==> config.mk <==
export PLATFORM = asap7
export DESIGN_NAME = collision_detector
export DESIGN_NICKNAME = d
export VERILOG_FILES = /design/src/rtl/billiard_pkg.sv /design/src/rtl/collision_one_shot.sv /design/src/rtl/collision_detector.sv
export SDC_FILE = /design/constraint.sdc
export NUM_CORES = 1
export LEC_CHECK = 0
export BUFFER_PORTS_ARGS = -buffer_cell BUFx2_ASAP7_75t_R
export CELL_PAD_IN_SITES_DETAIL_PLACEMENT = 1
export CELL_PAD_IN_SITES_GLOBAL_PLACEMENT = 2
export CORE_MARGIN = 1
export CORE_UTILIZATION = 27
export CORNER = TC
export CTS_CLUSTER_SIZE = 10
export DETAILED_ROUTE_END_ITERATION = 10
export PLACE_DENSITY_LB_ADDON = 0.2
export SYNTH_ARGS = -nofsm -noshare
export SYNTH_HDL_FRONTEND = slang
export SYNTH_SLANG_ARGS = --single-unit
==> constraint.sdc <==
# times in ps, capacitances in fF
create_clock -name clk -period 480 [get_ports clk]
set_clock_uncertainty 5 [all_clocks]
set_input_delay 72 -clock clk [delete_from_list [all_inputs] [get_ports clk]]
set_output_delay 72 -clock clk [all_outputs]
set_load 1 [all_outputs]
==> src/rtl/billiard_pkg.sv <==
// Shared constants for the billiard game: collision type indices and default widths.
package billiard_pkg;
   localparam int NUM_COLL    = 5;
   localparam int COLL_WR     = 0;
   localparam int COLL_WB     = 1;
   localparam int COLL_RB     = 2;
   localparam int COLL_WH     = 3;
   localparam int COLL_RH     = 4;
   localparam int DEF_COORD_W = 11;
   localparam int DEF_HOLE_W  = 3;
endpackage

==> src/rtl/collision_one_shot.sv <==
// Once-per-frame pulse generator for a single collision type, with a per-frame summary flag.
module collision_one_shot (
   input  logic clk,
   input  logic resetN,
   input  logic startOfFrame,
   input  logic hit,
   output logic pulse,
   output logic flag,
   output logic frameFlag
);

   // The startOfFrame cycle opens a new frame, so a hit there pulses regardless of the old flag.
   always_ff @(posedge clk or negedge resetN) begin
      if (!resetN) begin
         pulse     <= 1'b0;
         flag      <= 1'b0;
         frameFlag <= 1'b0;
      end else begin
         pulse <= hit & (startOfFrame | ~flag);
         if (startOfFrame) begin
            frameFlag <= flag | hit;
            flag      <= hit;
         end else begin
            flag <= flag | hit;
         end
      end
   end

endmodule

==> src/rtl/collision_detector.sv <==
// Detects ball/border/hole overlaps in the pixel stream; reports pocketing and first white/red contact.
module collision_detector
   import billiard_pkg::*;
#(
   parameter int COORD_W = DEF_COORD_W,
   parameter int HOLE_W  = DEF_HOLE_W
) (
   input  logic                clk,
   input  logic                resetN,
   input  logic                startOfFrame,
   input  logic [COORD_W-1:0]  pixelX,
   input  logic [COORD_W-1:0]  pixelY,
   input  logic                whiteBallDR,
   input  logic                redBallDR,
   input  logic                bordersDR,
   input  logic                holesDR,
   input  logic [HOLE_W-1:0]   holeIndex,
   input  logic [HOLE_W-1:0]   targetHole,
   output logic [NUM_COLL-1:0] collisionPulse,
   output logic [NUM_COLL-1:0] frameCollisions,
   output logic                redPocketed,
   output logic [HOLE_W-1:0]   redPocketHole,
   output logic                pocketCorrect,
   output logic                contactValid,
   output logic [COORD_W-1:0]  contactX,
   output logic [COORD_W-1:0]  contactY
);

   logic [NUM_COLL-1:0] hit;
   logic [NUM_COLL-1:0] flag;
   logic                wr_fire;
   logic                rh_fire;

   assign hit[COLL_WR] = whiteBallDR & redBallDR;
   assign hit[COLL_WB] = whiteBallDR & bordersDR;
   assign hit[COLL_RB] = redBallDR   & bordersDR;
   assign hit[COLL_WH] = whiteBallDR & holesDR;
   assign hit[COLL_RH] = redBallDR   & holesDR;

   for (genvar i = 0; i < NUM_COLL; i++) begin : g_shot
      collision_one_shot u_shot (
         .clk          (clk),
         .resetN       (resetN),
         .startOfFrame (startOfFrame),
         .hit          (hit[i]),
         .pulse        (collisionPulse[i]),
         .flag         (flag[i]),
         .frameFlag    (frameCollisions[i])
      );
   end

   // Same condition the one-shots use to pulse, so capture lines up with the pulse cycle.
   assign wr_fire = hit[COLL_WR] & (startOfFrame | ~flag[COLL_WR]);
   assign rh_fire = hit[COLL_RH] & (startOfFrame | ~flag[COLL_RH]);

   always_ff @(posedge clk or negedge resetN) begin
      if (!resetN) begin
         redPocketed   <= 1'b0;
         redPocketHole <= '0;
         pocketCorrect <= 1'b0;
      end else begin
         redPocketed <= rh_fire;
         if (rh_fire) begin
            redPocketHole <= holeIndex;
            pocketCorrect <= (holeIndex == targetHole);
         end
      end
   end

   // Contact point: first WR pixel of the frame; validity expires at frame start.
   always_ff @(posedge clk or negedge resetN) begin
      if (!resetN) begin
         contactValid <= 1'b0;
         contactX     <= '0;
         contactY     <= '0;
      end else if (wr_fire) begin
         contactValid <= 1'b1;
         contactX     <= pixelX;
         contactY     <= pixelY;
      end else if (startOfFrame) begin
         contactValid <= 1'b0;
      end
   end

endmodule

==> results.cfg, run 1 <==
[sta]
period_minus_slack_ps = 245
setup_tns_ps = 0
slew_violations = 0
grt_setup_unrepaired = no
whs_ps = 29.2
worstMarginPinSlew_ps = 189
fin_crit_sh = 0.511
setup_violations = 0
fmaxAchievable_mhz = 4080
slew_headroom = 0.410
finalHoldViolCount = 0

[drt]
wl_m4_um = 32
wl_m3_um = 234
routed_via_density = 5.06
drtPass1Iterations = 2
drt_iter0_drc = 43
wl_m2_um = 229
wire_per_inst_um = 1.48
wirelength_um = 537
detail-route-antenna-nets = 0
drc = 0
vias = 1843

[layout]
final_common_cell = BUFx2
n_fill_cell = 611
layout-drive-gt1-share = 0.476
register_area_um2 = 15.9
fin_cells = 364
finalInstanceArea_um2 = 35.9
multi_input_area_um2 = 8.15
diodes = 0
area_delta_synth_final_pct = 30.3
layout_common_cells = 79 x BUFx2, 43 x INVx1, 42 x DFFASRHQNx1, 42 x TIEHIx1, 18 x AND2x2
nNetsFinal = 325

[critical_path]
slowest_delay_ps = 76
critPathArrivalTime_ps = 290
cp.required_ps = 525
crit_chain = OAI21x1, BUFx3, INVx3, AND2x2, AO21x2
cp_max_fo = 24
cpMaxStageDelayCell = DFFASRHQNx1
start_kind = register
path_class = register to register
critPathCaptureType = register

[power_and_ir_drop]
power_leakage_nw = 22.1
power_w = 0.000211
vdd_drop_max_mv = 1.10
power.density_mw_per_mm2 = 5880

[synth]
yosys.area_share.xor_xnor = 0.0175
synth_comb_area_leader = compound AO/OA/AOI/OAI gates
synth_area_um2 = 27.5
synth_warnings = 1
synth_cell_types = 19
ys_seq_area_frac = 0.578
synth-simple-area-share = 0.105
postSynthCellCount = 186
synth-adder-area-share = 0
syn_area_per_cell_um2 = 0.148
synth-seq-cells = 42
synth_compound_area_frac = 0.174

[global_routing]
grt_pass1_wl_um = 888
grt_max_degree = 43
grt_util_all_layers = 0.0474
grt_remaining_overflow = 0
grt_pass1_vias = 1909

[run]
drv_cap = 0

[clock_tree]
cts_tree = done
root_buffer = BUFx2
clkLatencyLatePin_ps = 53
cts_buffers = 5
cts_setup_buffers = 0
clock_path_buffers = 2
cts.sink_count = 42
htree_levels = 2
cts_hold_buf = 0
path_clk_slew_ps = 35
cts.repair.resized = 0

[place]
placed_cell_area_um2 = 35.4
hpwl_um = 403
dp_cells = 357
io_buffers = 72
routabilityCongestion = 0.488

[die]
start_util = 0.274
coreArea_um2 = 100
die_h_um = 12.1
die_area_um2 = 146
num_io_pins = 73
die_w_um = 12.1
row_count = 37

[worst_hold_path]
hold_path_class = input port to register

[run_status]
status = finished clean
## kinds of logic after synthesis
logic type | after synthesis
AO/OA/AOI/OAI | 46
buffers and inverters | 61
flip-flops | 42
other | 1
AND/OR/NAND/NOR | 33
XOR/XNOR | 3
## layout make-up
cell class,instances,share of cell area
flip-flops and latches,42,0.444
multi-input cells,82,0.227
repair buffers,73,0.149
well taps,74,0.0602
inverters,44,0.0545
tie cells,42,0.0512
clock buffers,7,0.0142
## state kept, by name, summed over array words and instances (netlist names)
name	count
redPocketed	1
contactValid	1
g_shot.u_shot.flag	5
g_shot.u_shot.frameFlag	5
redPocketHole	3
g_shot.u_shot.pulse	4
pocketCorrect	1
contactX	11
contactY	11
## stage by stage
step / setup slack [ps] / utilization
floorplan: 264 / -
global route: 223 / 0.357
detailed placement: 182 / 0.352
finish: 235 / 0.357
global placement: 187 / 0.352
CTS: 231 / 0.357
## worst max-delay path: cells and delay by family (launching register included)
family	cells	cell delay [ps]
compound gates	2	42
simple gates	1	32
buf+inv	2	83
flops	1	76
## cell usage after synthesis
master	n	share of area
INVx1	43	0.068
OA211x2	4	0.017
BUFx2	14	0.037
OAI21x1	1	0.0042
BUFx6f	3	0.016
XNOR2x2	3	0.017
AO21x2	17	0.063
DFFASRHQNx1	42	0.58
TIEHIx1	1	0.0016
AO22x1	4	0.019
AND3x1	1	0.0032
NAND2x1	5	0.016
OA22x2	1	0.0053
OR2x2	5	0.016
NOR2x1	4	0.013
AO21x1	10	0.032
AND2x2	18	0.057
OA21x2	9	0.033
INVx3	1	0.0026
## routing by layer
metal / GRT usage / share of wire / up-vias
M1: - / - / 716
M2: 0.107 / 0.43 / 984
M3: 0.0841 / 0.44 / 94
M4: 0.0176 / 0.060 / 49
M5: 0.0271 / 0.076 / 0
M6: 0 / 0 / 0
M7: 0 / 0 / -
## power breakdown
part	switching, W	internal [W]	total (W)
Sequential	0.00000523	0.0000991	0.000104
Combinational	0.0000279	0.0000333	0.0000612
Clock	0.0000305	0.0000147	0.0000452
## worst paths after layout
kind,from,endpoint,slack [ps],depth (start not counted)
worst max-delay path,g_shot[0].u_shot.flag$_DFF_PN0_,contactY[2]$_DFFE_PN0P_,235,5
worst min-delay path,pixelY[6],contactY[6]$_DFFE_PN0P_,29,2
worst max register to register,g_shot[0].u_shot.flag$_DFF_PN0_,contactY[2]$_DFFE_PN0P_,235,5
worst min register to register,contactX[0]$_DFFE_PN0P_,contactX[0]$_DFFE_PN0P_,65,2
max in group asynchronous,resetN,g_shot[3].u_shot.frameFlag$_DFFE_PN0P_,386,1
min in group asynchronous,resetN,contactY[2]$_DFFE_PN0P_,42,1
Power figures use the tool's default switching activity.
==> run 2, diff against run 1 <==
==> constraint.sdc (replaced) <==
# times in ps, capacitances in fF
create_clock -name clk -period 220 [get_ports clk]
set_clock_uncertainty 5 [all_clocks]
set_input_delay 33 -clock clk [delete_from_list [all_inputs] [get_ports clk]]
set_output_delay 33 -clock clk [all_outputs]
set_load 1 [all_outputs]
==> run 2 against run 1 <==
Via count rose by 6.3%. Worst setup slack got worse by 220 ps. Sequential power rose by 120%. Register-to-register slack got worse by 220 ps.
==> results.cfg, run 2 (synthesis results as in run 1) <==
[run_status]
status = finished clean

[clock_tree]
cts.sink_count = 42
cts_hold_buf = 14
cts_buffers = 5
cts_setup_buffers = 0
cts.repair.resized = 0
cts_tree = done
clkLatencyLatePin_ps = 54
root_buffer = BUFx2
clock_path_buffers = 2
htree_levels = 2
path_clk_slew_ps = 37

[critical_path]
r2r_slack_ps = 17
slowest_delay_ps = 77
critPathArrivalTime_ps = 249
start_kind = register
crit_chain = OAI21x1, INVx3, AND2x2, AO21x2
cpMaxStageDelayCell = DFFASRHQNx1
rr_worst_depth = 4
timing.rr.end = contactY[4]$_DFFE_PN0P_
cp_max_fo = 24
critPathCaptureType = register
cp.required_ps = 265
cp_top_family = flip-flops
path_buf_inv = 1
worstReg2RegStart = g_shot[0].u_shot.flag$_DFF_PN0_
path_class = register to register

[layout]
diodes = 0
area_delta_synth_final_pct = 36.3
layout-drive-gt1-share = 0.510
final_core_util = 0.374
layout_top_registers = contactX (11), contactY (11)
n_fill_cell = 657
final_common_cell = BUFx2
nNetsFinal = 346
finalInstanceArea_um2 = 37.5
layout_common_cells = 95 x BUFx2, 43 x INVx1, 42 x DFFASRHQNx1, 42 x TIEHIx1, 18 x AND2x2

[die]
die_area_um2 = 146
coreArea_um2 = 100
num_io_pins = 73
die_h_um = 12.1
start_util = 0.274
row_count = 37
die_w_um = 12.1

[sta]
grt_setup_unrepaired = no
whs_ps = 4.19
fmaxAchievable_mhz = 4920
setup_tns_ps = 0
fin_ws_ps = 16.5
slew_violations = 0
setup_violations = 0
slew_headroom = 0.708
finalHoldViolCount = 0
fin_crit_sh = 0.925
period_minus_slack_ps = 203
worstMarginPinSlew_ps = 93.3

[drt]
wirelength_um = 593
highest_layer = M5
wl_m4_um = 50
detail-route-antenna-nets = 0
drt_iter0_drc = 26
routed_via_density = 5.10
vias = 1959
drc = 0
wire_per_inst_um = 1.54
wl_m3_um = 255
drtPass1Iterations = 2
wl_m2_um = 242

[global_routing]
grt_max_degree = 25
grt_pass1_wl_um = 957
grt_remaining_overflow = 0
grt_util_all_layers = 0.0520
grt_pass1_vias = 2032

[power_and_ir_drop]
power_leakage_nw = 23.8
power.density_mw_per_mm2 = 12700
vdd_drop_max_mv = 2.72

[place]
place_ws_ps = 10.7
placed_cell_area_um2 = 35.7
io_buffers = 72
routabilityCongestion = 0.489
hpwl_um = 432

[worst_hold_path]
holdPathStages = 2
hold_start = startOfFrame
hold_path_class = input port to register
hold_path_end = g_shot[0].u_shot.frameFlag$_DFFE_PN0P_

[run]
drv_cap = 0
-- run 2: changes by cell type in the layout (fill, tap and decap cells not counted) --
| cell | change |
|---|---|
| BUFx3 | +2 |
| BUFx8 | +1 |
| BUFx6f | +1 |
| BUFx2 | +16 |
-- run 2: power by group --
group / leakage (nW) / switching (W) / internal (W) / total [W]
clock: 0.580 / 0.0000675 / 0.0000385 / 0.000106
combinational: 16.0 / 0.0000629 / 0.0000780 / 0.000141
sequential: 7.25 / 0.0000118 / 0.000216 / 0.000228
-- run 2: worst max path at each step --
stage	slack (ps)	endpoint	from	depth (start not counted)
2_1_floorplan	28	contactX[0]$_DFFE_PN0P_	g_shot[0].u_shot.flag$_DFF_PN0_	5
3_3_place_gp	13	contactX[5]$_DFFE_PN0P_	whiteBallDR	6
3_5_place_dp	11	contactX[5]$_DFFE_PN0P_	whiteBallDR	6
4_1_cts	13	contactY[4]$_DFFE_PN0P_	g_shot[0].u_shot.flag$_DFF_PN0_	3
5_1_grt	8	contactY[4]$_DFFE_PN0P_	g_shot[0].u_shot.flag$_DFF_PN0_	3
6_report	17	contactY[4]$_DFFE_PN0P_	g_shot[0].u_shot.flag$_DFF_PN0_	4
-- run 2: per-stage QoR --
stage               cells  power (W)
global placement      360   0.000371
finish                384   0.000475
CTS                   380   0.000482
global route          384   0.000499
floorplan             227   0.000321
detailed placement    360   0.000372
-- run 2: final cells by class --
| type | count | area, um^2 | area share |
|---|---|---|---|
| tie cells | 42 | 1.84 | 0.0490 |
| clock buffers | 6 | 0.539 | 0.0144 |
| repair buffers | 94 | 6.97 | 0.186 |
| inverters | 44 | 1.95 | 0.0521 |
| flip-flops and latches | 42 | 15.9 | 0.424 |
| multi-input cells | 82 | 8.15 | 0.217 |
| well taps | 74 | 2.16 | 0.0575 |
-- run 2: routing by layer --
metal | vias to the layer above | global-route usage
M6 | 0 | 0
M1 | 757 | -
M5 | 0 | 0.0282
M7 | - | 0
M4 | 47 | 0.0205
M3 | 113 | 0.0945
M2 | 1042 | 0.115
==> run 3, diff against run 2 <==
--- a/config.mk
+++ b/config.mk
@@ -6,14 +6,13 @@
 export NUM_CORES = 1
 export LEC_CHECK = 0
 export BUFFER_PORTS_ARGS = -buffer_cell BUFx2_ASAP7_75t_R
-export CELL_PAD_IN_SITES_DETAIL_PLACEMENT = 1
-export CELL_PAD_IN_SITES_GLOBAL_PLACEMENT = 2
 export CORE_MARGIN = 1
 export CORE_UTILIZATION = 27
 export CORNER = TC
 export CTS_CLUSTER_SIZE = 10
 export DETAILED_ROUTE_END_ITERATION = 10
 export PLACE_DENSITY_LB_ADDON = 0.2
+export REMOVE_ABC_BUFFERS = 1
 export SYNTH_ARGS = -nofsm -noshare
 export SYNTH_HDL_FRONTEND = slang
 export SYNTH_SLANG_ARGS = --single-unit
==> constraint.sdc (replaced) <==
# times in ps, capacitances in fF
create_clock -name clk -period 220 [get_ports clk]
set_clock_uncertainty 5 [all_clocks]
set_input_delay 33 -clock clk [delete_from_list [all_inputs] [get_ports clk]]
set_output_delay 33 -clock clk [all_outputs]
set_load 10 [all_outputs]
==> run 3 against run 2 <==
Worst setup slack lost 8.3 ps. Clock power grew 26%. Cell count grew 3.1%. Register-to-register slack is essentially flat. Worst hold slack gained 1.4 ps.
==> results.cfg, run 3 (synthesis results as in run 1) <==
[global_routing]
grt_max_degree = 26
grt_pass1_wl_um = 906
grt_remaining_overflow = 0
grt_pass1_vias = 1936
gr-usage-m2 = 0.111
m4_usage = 0.0213
grt_util_all_layers = 0.0476
busiest_layer = M2
grtUsagem3 = 0.0856

[critical_path]
cp-startpoint = redPocketHole[2]$_DFFE_PN0P_
path_class = register to primary output
cp.required_ps = 182
cp_max_fo = 2
start_kind = register
critPathArrivalTime_ps = 174
critPathCaptureType = primary output
worstReg2RegStart = g_shot[0].u_shot.flag$_DFF_PN0_

[sta]
worstMarginPinSlew_ps = 78.8
period_minus_slack_ps = 212
fmaxAchievable_mhz = 4720
setup_tns_ps = 0
grt_setup_unrepaired = no
finalHoldViolCount = 0
setup_violations = 0
fin_crit_sh = 0.962
slew_headroom = 0.754
slew_violations = 0

[die]
die_area_um2 = 146
die_h_um = 12.1
start_util = 0.274
row_count = 37
coreArea_um2 = 100
num_io_pins = 73
die_w_um = 12.1

[drt]
detail-route-antenna-nets = 0
routed_via_density = 5.00
vias = 1980
wirelength_um = 554
drt_iter0_drc = 39
drc = 0
drtPass1Iterations = 4
wire_per_inst_um = 1.40

[clock_tree]
path_clk_slew_ps = 37
cts.sink_count = 42
clock_path_buffers = 2
clkLatencyLatePin_ps = 54
htree_levels = 2
cts_buffers = 5
cts_tree = done
root_buffer = BUFx2

[power_and_ir_drop]
p_clk_frac = 0.219
power_leakage_nw = 25.4
p_int_w = 0.000363
p_seq_frac = 0.372
switching_share = 0.405
power.density_mw_per_mm2 = 15800
p_sw_w = 0.000247
combPwrFrac = 0.409
vdd_drop_max_mv = 4.13

[layout]
layout-drive-gt1-share = 0.528
nNetsFinal = 356
n_fill_cell = 561
layout_top_registers = contactX (11), contactY (11)
final_common_cell = BUFx2
finalInstanceArea_um2 = 38.7
register_area_um2 = 15.9
area_delta_synth_final_pct = 40.6
layout_common_cells = 95 x BUFx2, 43 x INVx1, 42 x DFFASRHQNx1, 42 x TIEHIx1, 18 x AND2x2
multi_input_area_um2 = 8.15
diodes = 0

[place]
placed_cell_area_um2 = 35.9
routabilityCongestion = 0.493
io_buffers = 72
hpwl_um = 401

[run]
drv_cap = 0

[run_status]
status = finished clean

[worst_hold_path]
hold_path_class = input port to register
hold_start = pixelX[9]
[run 3: stage by stage]
step	total power, W	setup slack (ps)	hold WS, ps	utilization	std cells
final	0.000611	8.26	5.61	0.386	396
after global routing	0.000634	0.348	0.481	0.386	396
after CTS	0.000610	3.10	0.640	0.375	383
after detailed placement	0.000473	17.7	41.7	0.357	362
after global placement	0.000473	18.6	41.2	0.357	362
after floorplan	0.000412	-34.0	6.84	-	210
[run 3: layout make-up]
| type | count | share of cell area |
|---|---|---|
| Clock buffer | 8 | 0.0211 |
| Inverter | 44 | 0.0505 |
| Multi-Input combinational cell | 82 | 0.211 |
| Sequential cell | 42 | 0.411 |
| Tap cell | 74 | 0.0558 |
| Tie cell | 42 | 0.0475 |
| Timing Repair Buffer | 104 | 0.203 |
[run 3: timing repair]
action                     in CTS  in global routing
setup buffers                   0                  2
hold buffers                   13                 11
setup endpoints to repair       0                  9
hold endpoints to repair       29                 11
gates resized for setup         0                  7
[run 3: path summary, 6_finish.rpt]
check | depth (start not counted) | slack, ps | end
setup reg to reg | 3 | 16 | contactY[8]$_DFFE_PN0P_
setup / recovery | 2 | 8 | redPocketHole[2]
max in group asynchronous | 4 | 154 | g_shot[4].u_shot.frameFlag$_DFFE_PN0P_
min in group asynchronous | 4 | 16 | g_shot[3].u_shot.flag$_DFF_PN0_
hold reg to reg | 2 | 63 | contactValid$_DFFE_PN0P_
hold / removal | 3 | 6 | contactX[9]$_DFFE_PN0P_
[run 3: layer usage]
metal	vias up	wire length [um]
M2	1071	252
M5	0	21
M7	-	0
M4	32	42
M6	0	0
M1	779	-
M3	98	238
[run 3: power by group through the flow]
stage / clock network, W / logic [W] / registers, W
detailed placement: 0 / 0.000239 / 0.000234
global placement: 0 / 0.000239 / 0.000234
finish: 0.000134 / 0.000249 / 0.000227
floorplan: 0 / 0.000179 / 0.000233
global route: 0.000146 / 0.000259 / 0.000229
CTS: 0.000138 / 0.000244 / 0.000228
[run 3: critical path, cell delays in order, from the launching register on]
cell and delay [ps]:
DFFASRHQNx1 69, INVx1 13, BUFx2 38
